### src/rtl/spi_flash_responder.sv
// rtl/spi_flash_responder.sv - SPI mode-0 flash read responder (0x03 / 0x0B) over a byte memory
//
// Ports:
//   clk, rst          system clock, synchronous active-high reset
//   spi_cs            chip select from initiator, active low
//   spi_sclk          SPI clock, mode 0
//   spi_mosi          initiator data, sampled on sclk rising edge
//   spi_miso          read data, MSB first, updated on sclk falling edge (0 when not driven)
//   spi_miso_oe       high only while driving read data
//   mem_re            one-cycle read strobe, mem_addr valid in the same cycle
//   mem_addr          backing-memory byte address
//   mem_rdata         memory data, valid one clk after mem_re
//   busy              transaction in progress
//   cmd_err           one-cycle pulse when an unsupported opcode completes
module spi_flash_responder #(
  parameter int ADDR_W      = 16,
  parameter int SYNC_STAGES = 2
) (
  input  logic              clk,
  input  logic              rst,
  input  logic              spi_cs,
  input  logic              spi_sclk,
  input  logic              spi_mosi,
  output logic              spi_miso,
  output logic              spi_miso_oe,
  output logic              mem_re,
  output logic [ADDR_W-1:0] mem_addr,
  input  logic [7:0]        mem_rdata,
  output logic              busy,
  output logic              cmd_err
);

  localparam logic [2:0] S_IDLE   = 3'd0;
  localparam logic [2:0] S_CMD    = 3'd1;
  localparam logic [2:0] S_ADDR   = 3'd2;
  localparam logic [2:0] S_DUMMY  = 3'd3;
  localparam logic [2:0] S_DATA   = 3'd4;
  localparam logic [2:0] S_IGNORE = 3'd5;

  localparam int SW = $clog2(SYNC_STAGES + 2);

  logic [SYNC_STAGES-1:0] cs_sync, sclk_sync, mosi_sync;
  logic                   cs_q, sclk_q;
  logic [SW-1:0]          settle_cnt;
  logic [2:0]             state;
  logic [4:0]             bit_cnt;
  logic [22:0]            sr;
  logic                   dummy;
  logic [2:0]             tx_cnt;
  logic [7:0]             tx_sr;
  logic [7:0]             pre_byte;
  logic                   miso_q;
  logic                   re_q;

  logic cs_s, sclk_s, mosi_s;
  logic settled, cs_fall, sclk_rise, sclk_fall;

  assign cs_s   = cs_sync[SYNC_STAGES-1];
  assign sclk_s = sclk_sync[SYNC_STAGES-1];
  assign mosi_s = mosi_sync[SYNC_STAGES-1];

  // The synchronizers come out of reset showing cs high. If cs is really
  // held low, that reset value would flush through and look like a falling
  // edge, so edges are ignored until the pipeline holds only real samples.
  assign settled   = (settle_cnt == SW'(SYNC_STAGES + 1));
  assign cs_fall   = settled & cs_q & ~cs_s;
  assign sclk_rise = sclk_s & ~sclk_q;
  assign sclk_fall = ~sclk_s & sclk_q;

  assign busy        = (state != S_IDLE);
  assign spi_miso_oe = (state == S_DATA) & ~cs_s;
  assign spi_miso    = spi_miso_oe & miso_q;

  always_ff @(posedge clk) begin
    if (rst) begin
      cs_sync    <= '1;
      sclk_sync  <= '0;
      mosi_sync  <= '0;
      cs_q       <= 1'b1;
      sclk_q     <= 1'b0;
      settle_cnt <= '0;
      state      <= S_IDLE;
      bit_cnt    <= '0;
      sr         <= '0;
      dummy      <= 1'b0;
      tx_cnt     <= '0;
      tx_sr      <= '0;
      pre_byte   <= '0;
      miso_q     <= 1'b0;
      re_q       <= 1'b0;
      mem_re     <= 1'b0;
      mem_addr   <= '0;
      cmd_err    <= 1'b0;
    end else begin
      cs_sync   <= {cs_sync[SYNC_STAGES-2:0], spi_cs};
      sclk_sync <= {sclk_sync[SYNC_STAGES-2:0], spi_sclk};
      mosi_sync <= {mosi_sync[SYNC_STAGES-2:0], spi_mosi};
      cs_q      <= cs_s;
      sclk_q    <= sclk_s;
      if (!settled) settle_cnt <= settle_cnt + SW'(1);

      mem_re  <= 1'b0;
      cmd_err <= 1'b0;
      re_q    <= mem_re;
      // Prefetched byte parks here until the next byte boundary so the
      // byte currently shifting out is never disturbed.
      if (re_q) pre_byte <= mem_rdata;

      // cs deassertion wins over any sclk edge in the same cycle.
      if (state != S_IDLE && cs_s) begin
        state   <= S_IDLE;
        bit_cnt <= '0;
        sr      <= '0;
        dummy   <= 1'b0;
        tx_cnt  <= '0;
        miso_q  <= 1'b0;
      end else begin
        case (state)
          S_IDLE: begin
            if (cs_fall) begin
              state   <= S_CMD;
              bit_cnt <= '0;
              sr      <= '0;
              dummy   <= 1'b0;
            end
          end
          S_CMD: begin
            if (sclk_rise) begin
              if (bit_cnt == 5'd7) begin
                bit_cnt <= '0;
                sr      <= '0;
                if ({sr[6:0], mosi_s} == 8'h03) begin
                  state <= S_ADDR;
                  dummy <= 1'b0;
                end else if ({sr[6:0], mosi_s} == 8'h0B) begin
                  state <= S_ADDR;
                  dummy <= 1'b1;
                end else begin
                  state   <= S_IGNORE;
                  cmd_err <= 1'b1;
                end
              end else begin
                bit_cnt <= bit_cnt + 5'd1;
                sr      <= {sr[21:0], mosi_s};
              end
            end
          end
          S_ADDR: begin
            if (sclk_rise) begin
              if (bit_cnt == 5'd23) begin
                bit_cnt  <= '0;
                mem_addr <= ADDR_W'({sr, mosi_s});
                mem_re   <= 1'b1;
                tx_cnt   <= '0;
                miso_q   <= 1'b0;
                state    <= dummy ? S_DUMMY : S_DATA;
              end else begin
                bit_cnt <= bit_cnt + 5'd1;
                sr      <= {sr[21:0], mosi_s};
              end
            end
          end
          S_DUMMY: begin
            if (sclk_rise) begin
              if (bit_cnt == 5'd7) begin
                bit_cnt <= '0;
                state   <= S_DATA;
              end else begin
                bit_cnt <= bit_cnt + 5'd1;
              end
            end
          end
          S_DATA: begin
            if (sclk_fall) begin
              tx_cnt <= tx_cnt + 3'd1;
              if (tx_cnt == 3'd0) begin
                // Byte boundary: drive bit 7 and fetch the following byte.
                miso_q   <= pre_byte[7];
                tx_sr    <= {pre_byte[6:0], 1'b0};
                mem_addr <= mem_addr + {{(ADDR_W-1){1'b0}}, 1'b1};
                mem_re   <= 1'b1;
              end else begin
                miso_q <= tx_sr[7];
                tx_sr  <= {tx_sr[6:0], 1'b0};
              end
            end
          end
          S_IGNORE: begin
          end
          default: state <= S_IDLE;
        endcase
      end
    end
  end

endmodule

### config.mk
export PLATFORM = asap7
export DESIGN_NAME = spi_flash_responder
export DESIGN_NICKNAME = d
export VERILOG_FILES = /design/src/rtl/spi_flash_responder.sv
export SDC_FILE = /design/constraint.sdc
export NUM_CORES = 1
export LEC_CHECK = 0
export BUFFER_PORTS_ARGS = -buffer_cell BUFx4_ASAP7_75t_R
export CORE_ASPECT_RATIO = 2
export CORE_UTILIZATION = 40
export CORNER = TC
export CTS_CLUSTER_DIAMETER = 15
export CTS_CLUSTER_SIZE = 14
export DETAILED_ROUTE_END_ITERATION = 12
export GPL_TIMING_DRIVEN = 0
export PLACE_DENSITY_LB_ADDON = 0.25
export SYNTH_ARGS = -nofsm -noshare
export SYNTH_HDL_FRONTEND = slang
export SYNTH_SLANG_ARGS = --single-unit
export TNS_END_PERCENT = 100
### constraint.sdc
# times in ps, capacitances in fF
create_clock -name clk -period 642 [get_ports clk]
set_input_delay 64.2 -clock clk [delete_from_list [all_inputs] [get_ports clk]]
set_output_delay 64.2 -clock clk [all_outputs]
set_load 3 [all_outputs]
==> results of run 1 <==
final timing paths:
check,from,endpoint,slack (ps),cells past startpoint
setup / recovery,state[2]$_SDFFE_PP0P_,spi_miso,290,5
hold / removal,spi_mosi,mosi_sync[0]$_SDFF_PP0_,24,2
setup reg to reg,state[0]$_SDFFE_PP0P_,sr[10]$_SDFFE_PP0P_,332,7
hold reg to reg,cs_sync[0]$_SDFF_PP1_,cs_sync[1]$_SDFF_PP1_,44,1
per-stage QoR:
step | setup WS [ps] | power [mW]
floorplan | 353.4 | 0.1462
global placement | 334.8 | 0.1499
detailed placement | 333.3 | 0.1500
CTS | 287.8 | 0.2476
global route | 275.1 | 0.2521
finish | 289.8 | 0.2465
flip-flops by register name, summed over array words and instances, names as in the netlist, 3 cells and up:
register  count
tx_sr         7
sr           15
bit_cnt       5
mem_addr     16
state         3
tx_cnt        3
pre_byte      8
layer usage:
metal,vias up,GRT usage (%)
M4,38,2.188
M5,0,2.849
M6,0,0
M3,205,19.09
M7,-,0
M2,2345,15.53
M1,1700,-
cells in the final DEF (no fill, tap or decap):
cell,instances
BUFx6f_ASAP7_75t_R,3
NAND3x1_ASAP7_75t_R,2
XNOR2x2_ASAP7_75t_R,1
OR3x1_ASAP7_75t_R,39
OA22x2_ASAP7_75t_R,2
OAI21x1_ASAP7_75t_R,7
OR5x1_ASAP7_75t_R,6
AND2x2_ASAP7_75t_R,17
INVx3_ASAP7_75t_R,1
DFFHQNx1_ASAP7_75t_R,72
OA222x2_ASAP7_75t_R,1
BUFx4_ASAP7_75t_R,42
NOR3x1_ASAP7_75t_R,5
OR4x1_ASAP7_75t_R,10
BUFx10_ASAP7_75t_R,2
OA31x2_ASAP7_75t_R,2
AO22x1_ASAP7_75t_R,3
AOI21x1_ASAP7_75t_R,21
AO221x1_ASAP7_75t_R,1
INVx1_ASAP7_75t_R,44
AND3x1_ASAP7_75t_R,19
AO31x2_ASAP7_75t_R,1
OA21x2_ASAP7_75t_R,26
BUFx24_ASAP7_75t_R,1
BUFx2_ASAP7_75t_R,20
NOR2x1_ASAP7_75t_R,23
AOI221x1_ASAP7_75t_R,4
AND4x1_ASAP7_75t_R,8
BUFx3_ASAP7_75t_R,6
AO211x2_ASAP7_75t_R,1
AOI211x1_ASAP7_75t_R,9
BUFx4f_ASAP7_75t_R,3
AO32x1_ASAP7_75t_R,11
OA211x2_ASAP7_75t_R,24
AND5x1_ASAP7_75t_R,5
NAND2x1_ASAP7_75t_R,22
AO21x1_ASAP7_75t_R,12
OR2x2_ASAP7_75t_R,21
kinds of logic (layout without fill, tap and decap cells):
group / after synthesis / after routing / share of synthesized area (%)
xor+xnor: 1 / 1 / 0.2779
simple gates: 177 / 177 / 28.73
compound gates: 125 / 125 / 26.60
flops: 72 / 72 / 36.38
buf+inv: 75 / 122 / 8.009
layout make-up:
type / count / area share [%]
multi-input cells: 303 / 48.18
flip-flops and latches: 72 / 31.52
well taps: 124 / 5.429
repair buffers: 33 / 5.057
plain buffers: 31 / 4.050
inverters: 44 / 2.890
clock buffers: 13 / 2.758
clock inverters: 1 / 0.1095
where the power goes:
group	internal, mW	switching [mW]
clock network	0.0558	0.0464
registers	0.133	0.000738
logic	0.00427	0.00649
total	0.193	0.0536
==> impl_metrics.toml, run 1 <==
[run_status]
run_status = "complete, no violations"

[finish]
final_area_um2 = 66.60
fillerInstances = 754
post_route_cells_drive_above_1_share_pct = 35.01
layout.nets = 507
area.growth.synth_to_final_pct = 15.41
multi_input_area_um2 = 32.09
n_antenna_cell = 0
post-route-util_pct = 47.23
regArea_um2 = 21.00
final_cells = 621

[clock_network]
root_buffer = "BUFx4_ASAP7_75t_R"
clk_pin_slew_worst_paths_ps = 24
htreeDepth = 3
count_of_buffers_added_by_post_cts_timing_repair_for_setup = 0
numClockSinks = 72
worst_skew_pair.late_latency_ps = 64
clock_tree.buffer_depth = 2
clock_tree_from_tritoncts = "done"
cts_made_buffers = 9
postCtsResizedCells = 0
postCtsHoldBufs = 0

[timing]
rsz0062_at_grt = "false"
max_slew_margin_pct = 65.96
finalSetupViolCount = 0
final_hold_viol_count = 0
final.min_clock_period_ps = 352.2
worst_case_clock_skew_ps = 4.533
tightest_slew_ps = 108.9
fmax_mhz = 2840
setup_tns_final_ps = 0
timing_max_transition_violations_final = 0
holdWs_ps = 23.76
final.period_utilization_pct = 54.86

[worst_hold_path]
holdCritPathClass = "input pin to register"

[drt]
drc_violation_total_after_the_first_tritonroute_iteration = 124
wire_length_on_m3_um = 735
detailroute.wirelength.m4_um = 79
detailedRoute.firstPassIterationCount = 4
remaining_drc_errors = 0
via_per_inst = 6.905
route.antenna.remaining_nets = 0
total_routed_wirelength_um = 1308
topRoutingLayerUsed = "M5"
total_number_of_vias = 4288
route.detailed.wl_per_inst_um = 2.106
wirelength_m2_um = 448

[yosys]
mappedNetlistArea_um2 = 57.71
synth_common_cells = "DFFHQNx1_ASAP7_75t_R (72), INVx1_ASAP7_75t_R (44), OR3x1_ASAP7_75t_R (39), OA21x2_ASAP7_75t_R (26), OA211x2_ASAP7_75t_R (24)"
synth.distinct_cells = 34
ys.warnings.count = 1
ys_seq_elements = 72
post_synthesis_async_set_or_reset_flop_share_pct = 0
syn_avg_cell_area_um2 = 0.1282
synth_top_cell_area_share_pct = 36.38
synthMostInstantiatedCell = "DFFHQNx1_ASAP7_75t_R"
synth.top_cells.by_area = "DFFHQNx1_ASAP7_75t_R (36%), OR3x1_ASAP7_75t_R (5.9%), OA211x2_ASAP7_75t_R (4.9%)"
synth_seq_area_share_pct = 36.38
syn-instance-count = 450
synthesis.nets = 463
synth_ff_type = "DFFHQNx1_ASAP7_75t_R"
post-synth-top-area-cell = "DFFHQNx1_ASAP7_75t_R"

[setup_path]
cp_data_arrival_time_ps = 288
crit_chain = "INVx1 > BUFx2 > AND3x1 > AND2x2 > BUFx4"
critical-path-max-stage-delay_ps = 68
worst-path-max-fanout = 10
worst-endpoint-required_ps = 578
endpoint_kind = "output port"
cpLargestDelayFamily = "buffers and inverters"
critical_path.n_buffers_inverters = 3
critical_path.startpoint_type = "register"
worst_path_max_delay_cell = "DFFHQNx1_ASAP7_75t_R"
path_class = "register to output port"

[grt]
grt_pass1_vias = 4115
grt_start_max_net_pins = 12
grt_pass1_wl_um = 2075
global_route.usage.total_pct = 8.250
grt_overflow = 0

[pwr]
cellPowerDensity_nw_per_um2 = 3701
total_leakage_power_nw = 67.04
max-vdd-ir-drop_v = 0.001456

[place]
io_buffers = 33
place.detailed.hpwl_um = 1006
gp_congestion = 0.5526
placed_area_um2 = 64.69
placed_cells_incl_taps = 607

[die]
dieWidth_um = 10.49
initial_utilization_pct = 40.92
core_region_area_um2 = 141.0
die_height_um = 18.99
i_o_pin_count = 34
floorplan.rows = 62
die_area_um2 = 199.2

[run]
timing.max_cap.violations = 0
Power figures use the tool's default switching activity.
==> run 2: changes to the inputs <==
==> constraint.sdc (replaced) <==
# times in ps, capacitances in fF
create_clock -name clk -period 325 [get_ports clk]
set_input_delay 32.5 -clock clk [delete_from_list [all_inputs] [get_ports clk]]
set_output_delay 32.5 -clock clk [all_outputs]
set_load 3 [all_outputs]
==> run 2 against run 1 <==
Effect of this change: combinational power up 100%; flip-flop and latch count did not move; largest cell class unchanged; largest power group unchanged; core utilization up 0.23 points; wire length increased by 1.1%; power grew 98%; clock skew grew 0.49 ps; critical path depth up 2.
==> impl_metrics.toml, run 2 (same netlist as run 1, synthesis figures left out) <==
[run]
timing.max_cap.violations = 0

[setup_path]
critical-path-max-stage-delay_ps = 70
r2r-end = "mem_addr[2]$_SDFFE_PP0P_"
worst-endpoint-required_ps = 376
worst-path-max-fanout = 10
worstReg2RegStart = "tx_cnt[0]$_SDFFE_PP0P_"
path_class = "register to register"
reg2reg_depth = 7
endpoint_kind = "register"
critical_path.n_buffers_inverters = 2
critical_path.startpoint_type = "register"
cpLargestDelayFamily = "simple AND/OR/NAND/NOR gates"
cp_data_arrival_time_ps = 361
crit_chain = "AND3x1 > BUFx3 > AND4x1 > AOI21x1 > BUFx2 > OR5x1 > OAI21x1"
worst_path_max_delay_cell = "DFFHQNx1_ASAP7_75t_R"
worst-r2r-setup-slack_ps = 15

[timing]
final.min_clock_period_ps = 310.3
max_slew_margin_pct = 65.74
final_hold_viol_count = 0
holdWs_ps = 6.423
finalSetupViolCount = 0
rsz0062_at_grt = "false"
worst_case_clock_skew_ps = 5.018
final.period_utilization_pct = 95.48
setup_tns_final_ps = 0
fmax_mhz = 3222
timing_max_transition_violations_final = 0
finalWorstSetupSlack_ps = 14.68
tightest_slew_ps = 109.6

[drt]
topRoutingLayerUsed = "M5"
wirelength_m2_um = 461
remaining_drc_errors = 0
route.detailed.wl_per_inst_um = 2.115
drc_violation_total_after_the_first_tritonroute_iteration = 115
detailroute.wirelength.m4_um = 70
detailedRoute.firstPassIterationCount = 4
route.antenna.remaining_nets = 0
total_routed_wirelength_um = 1322
wire_length_on_m3_um = 744
total_number_of_vias = 4299
via_per_inst = 6.878

[clock_network]
cts_made_buffers = 9
clk_pin_slew_worst_paths_ps = 24
worst_skew_pair.late_latency_ps = 64
clock_tree.buffer_depth = 2
root_buffer = "BUFx4_ASAP7_75t_R"
numClockSinks = 72
clock_tree_from_tritoncts = "done"
htreeDepth = 3

[place]
place.detailed.hpwl_um = 1006
io_buffers = 33
gp_congestion = 0.5526
placed_cells_incl_taps = 607
dp_slack_ps = 16.29
placed_area_um2 = 64.69

[die]
i_o_pin_count = 34
dieWidth_um = 10.49
initial_utilization_pct = 40.92
die_area_um2 = 199.2
floorplan.rows = 62
core_region_area_um2 = 141.0
die_height_um = 18.99

[pwr]
total_leakage_power_nw = 67.52
power_report.internal_total_uw = 381.3
clkPwrFrac_pct = 41.4
switching_power_uw = 106.4
cellPowerDensity_nw_per_um2 = 7288
power.combinational.fraction_pct = 4.5
max-vdd-ir-drop_v = 0.002885
power.share.sequential_pct = 54.1
p_sw_share_pct = 21.81
power.total_uw = 487.8

[finish]
layout.cells.most_common_list = "DFFHQNx1_ASAP7_75t_R (72), INVx1_ASAP7_75t_R (44), BUFx4_ASAP7_75t_R (42)"
layout.nets = 511
largest_reg_flops = 16
regArea_um2 = 21.00
area.growth.synth_to_final_pct = 15.97
post-route-util_pct = 47.46
final_cells = 625
n_antenna_cell = 0
most_common_cell_after_layout_fill_and_taps_aside = "DFFHQNx1_ASAP7_75t_R"
post_route_cells_drive_above_1_share_pct = 35.53
multi_input_area_um2 = 32.09
final_area_um2 = 66.92
registers.top_by_ff_count = "mem_addr"
fillerInstances = 751
biggest_registers_after_layout = "mem_addr: 16 flops, sr: 15 flops, pre_byte: 8 flops"

[grt]
grt_overflow = 0
grt_pass1_vias = 4126
grt_pass1_wl_um = 2078
global_route.usage.total_pct = 8.260
grt_start_max_net_pins = 12

[worst_hold_path]
holdCritPathClass = "input pin to register"
min_from = "mem_rdata[2]"
worstHoldPathCells = 2
hold-path-endpoint = "pre_byte[2]$_SDFFE_PP0P_"

[run_status]
run_status = "complete, no violations"
run 2: changes by cell type in the layout (fill, tap and decap cells not counted), sizes merged:
cell,previous run,this run
BUF,77,81
run 2: final cells by class:
type | count | share of cell area (%)
Buffer | 31 | 4.052
Clock buffer | 13 | 2.745
Clock inverter | 1 | 0.1089
Inverter | 44 | 2.876
Multi-Input combinational cell | 303 | 47.95
Sequential cell | 72 | 31.37
Tap cell | 124 | 5.403
Timing Repair Buffer | 37 | 5.490
run 2: power by group through the flow:
stage               Clock (mW)  Combinational, mW  Sequential (mW)
global placement             0             0.0212            0.275
global route             0.212             0.0230            0.264
detailed placement           0             0.0214            0.275
floorplan                    0             0.0142            0.275
finish                   0.202             0.0219            0.264
CTS                      0.204             0.0221            0.264
run 2: how the worst max path moves through the flow:
| stage | cells past startpoint | from | slack [ps] | to |
|---|---|---|---|---|
| global route | 7 | state[0]$_SDFFE_PP0P_ | 7 | sr[6]$_SDFFE_PP0P_ |
| CTS | 5 | state[2]$_SDFFE_PP0P_ | 3 | spi_miso |
| detailed placement | 7 | tx_cnt[0]$_SDFFE_PP0P_ | 16 | mem_addr[2]$_SDFFE_PP0P_ |
| floorplan | 5 | mem_addr[0]$_SDFFE_PP0P_ | 36 | mem_addr[9]$_SDFFE_PP0P_ |
| global placement | 7 | tx_cnt[0]$_SDFFE_PP0P_ | 18 | mem_addr[2]$_SDFFE_PP0P_ |
| finish | 7 | tx_cnt[0]$_SDFFE_PP0P_ | 15 | mem_addr[2]$_SDFFE_PP0P_ |
run 2: repair_timing:
item                                    CTS  global route
endpoints found under the hold margin     3             0
setup buffers                             0             1
hold buffers                              3             0
endpoints found under the setup margin    0             1
resized for setup                         0             1
run 2: worst register-to-register path, stage delays in order (launching register included):
cell	delay (ps)
DFFHQNx1_ASAP7_75t_R	70
AND3x1_ASAP7_75t_R	32
BUFx3_ASAP7_75t_R	27
AND4x1_ASAP7_75t_R	40
AOI21x1_ASAP7_75t_R	22
BUFx2_ASAP7_75t_R	42
OR5x1_ASAP7_75t_R	54
OAI21x1_ASAP7_75t_R	11
run 2: per-layer routing:
| metal | global-route usage, % | up-vias |
|---|---|---|
| M1 | - | 1708 |
| M2 | 15.55 | 2374 |
| M3 | 19.11 | 178 |
| M4 | 2.168 | 39 |
| M5 | 2.890 | 0 |
| M6 | 0 | 0 |
| M7 | 0 | - |
==> run 3: changes to the inputs <==
--- a/config.mk
+++ b/config.mk
@@ -12,7 +12,6 @@
 export CTS_CLUSTER_DIAMETER = 15
 export CTS_CLUSTER_SIZE = 14
 export DETAILED_ROUTE_END_ITERATION = 12
-export GPL_TIMING_DRIVEN = 0
 export PLACE_DENSITY_LB_ADDON = 0.25
 export SYNTH_ARGS = -nofsm -noshare
 export SYNTH_HDL_FRONTEND = slang
==> run 3 against run 2 <==
Effect of this change: global-route usage is 0.43 points lower; worst hold slack got worse by 1.8 ps; first-iteration DRC count is 12% lower; critical path type unchanged; non-clock buffer count shrank 12; setup slack gained 10 ps; combinational power fell by 5%; count of clock-buffer cells in the layout unchanged; core utilization down 0.27 points; wire length down 5.7%; largest cell class unchanged; flip-flop and latch count is the same; largest power group unchanged; clock power rose by 12%.
==> impl_metrics.toml, run 3 (same netlist as run 1, synthesis figures left out) <==
[clock_network]
cts_made_buffers = 9
count_of_buffers_added_by_post_cts_timing_repair_for_setup = 0
worst_skew_pair.late_latency_ps = 64
clk_pin_slew_worst_paths_ps = 26
numClockSinks = 72
htreeDepth = 3
clock_tree_from_tritoncts = "done"
root_buffer = "BUFx4_ASAP7_75t_R"
clock_tree.buffer_depth = 2

[timing]
final_hold_viol_count = 0
worst_case_clock_skew_ps = 4.350
finalSetupViolCount = 0
setup_tns_final_ps = 0
holdWs_ps = 4.634
rsz0062_at_grt = "false"
tightest_slew_ps = 128.4
final.period_utilization_pct = 92.36
finalWorstSetupSlack_ps = 24.81
timing_max_transition_violations_final = 0
fmax_mhz = 3331
final.min_clock_period_ps = 300.2
max_slew_margin_pct = 59.87

[pwr]
max-vdd-ir-drop_v = 0.003112
cellPowerDensity_nw_per_um2 = 7678
total_leakage_power_nw = 66.60

[die]
i_o_pin_count = 34
initial_utilization_pct = 40.92
die_area_um2 = 199.2
dieWidth_um = 10.49
floorplan.rows = 62
die_height_um = 18.99
core_region_area_um2 = 141.0

[grt]
grt_start_max_net_pins = 26
grt_pass1_vias = 4078
grt_overflow = 0
global_route.usage.total_pct = 7.833
grt_pass1_wl_um = 2010

[drt]
drc_violation_total_after_the_first_tritonroute_iteration = 101
total_number_of_vias = 4248
detailedRoute.firstPassIterationCount = 4
route.antenna.remaining_nets = 0
route.detailed.wl_per_inst_um = 2.026
remaining_drc_errors = 0
total_routed_wirelength_um = 1246
via_per_inst = 6.907

[worst_hold_path]
holdCritPathClass = "input pin to register"
worstHoldPathCells = 2

[place]
io_buffers = 33
placed_area_um2 = 63.86
place.detailed.hpwl_um = 932.8
dp_slack_ps = 27.75
gp_congestion = 0.5494

[setup_path]
critical_path.startpoint_type = "register"
worst-endpoint-required_ps = 385
path_class = "register to register"
cp_data_arrival_time_ps = 360
reg2reg_depth = 5
endpoint_kind = "register"
worst-path-max-fanout = 9

[run]
timing.max_cap.violations = 0

[finish]
registers.top_by_ff_count = "mem_addr"
biggest_registers_after_layout = "mem_addr: 16 flops, sr: 15 flops, pre_byte: 8 flops"
post_route_cells_drive_above_1_share_pct = 34.22
n_antenna_cell = 0
layout.nets = 499
most_common_cell_after_layout_fill_and_taps_aside = "DFFHQNx1_ASAP7_75t_R"
fillerInstances = 747
regArea_um2 = 21.00
multi_input_area_um2 = 32.09
final_area_um2 = 66.54
layout.cells.most_common_list = "DFFHQNx1_ASAP7_75t_R (72), INVx1_ASAP7_75t_R (44), BUFx4_ASAP7_75t_R (42)"
area.growth.synth_to_final_pct = 15.31
largest_reg_flops = 16

[run_status]
run_status = "complete, no violations"
==> run 3: changes by cell type in the layout (fill, tap and decap cells not counted), sizes merged <==
cell and delta:
CKINVDC +1, INV +1, BUF -12
==> run 3: cell type report <==
class	count	area share (%)
well taps	124	5.434
clock buffers	13	2.958
flip-flops and latches	72	31.55
inverters	44	2.892
multi-input cells	303	48.23
clock inverters	3	0.7450
repair buffers	56	8.195
==> run 3: worst max-delay path: stages (launching register included) <==
cell	delay, ps
DFFHQNx1_ASAP7_75t_R	65
OR5x1_ASAP7_75t_R	64
OR4x1_ASAP7_75t_R	70
OA21x2_ASAP7_75t_R	38
OR3x1_ASAP7_75t_R	28
AO32x1_ASAP7_75t_R	30
==> run 3: where the power goes <==
| part | internal [mW] | total [mW] | switching (mW) | leakage (nW) |
|---|---|---|---|---|
| sequential | 0.262 | 0.264 | 0.00144 | 15.8 |
| combinational | 0.00839 | 0.0208 | 0.0124 | 47.8 |
| clock | 0.124 | 0.227 | 0.102 | 3.06 |
==> run 3: path summary, 6_finish.rpt <==
check	endpoint	startpoint	slack (ps)
setup / recovery	mem_addr[14]$_SDFFE_PP0P_	mem_addr[3]$_SDFFE_PP0P_	25
hold / removal	pre_byte[4]$_SDFFE_PP0P_	mem_rdata[4]	5
setup reg to reg	mem_addr[14]$_SDFFE_PP0P_	mem_addr[3]$_SDFFE_PP0P_	25
hold reg to reg	sclk_sync[1]$_SDFF_PP0_	sclk_sync[0]$_SDFF_PP0_	42
==> run 3: stage by stage <==
| step | power (mW) | utilization (%) | cells |
|---|---|---|---|
| floorplan | 0.2888 | - | 450 |
| finish | 0.5109 | 47.19 | 615 |
| global placement | 0.2951 | 45.29 | 596 |
| CTS | 0.5143 | 47.19 | 615 |
| global route | 0.5216 | 47.19 | 615 |
| detailed placement | 0.2952 | 45.29 | 596 |
==> run 3: per-layer routing <==
metal	routed length (µm)	vias up	share of wire [%]	GRT usage (%)
M2	422	2351	34	14.78
M4	61	37	4.9	1.621
M1	-	1686	-	-
M6	0	0	0	0
M3	720	174	58	18.56
M7	0	-	0	0
M5	41	0	3.3	2.523
==> run 3: timing repair <==
action                                 in CTS  in global routing
endpoints found under the hold margin       3                  0
hold buffers                                3                  0
gates resized for setup                     0                  0
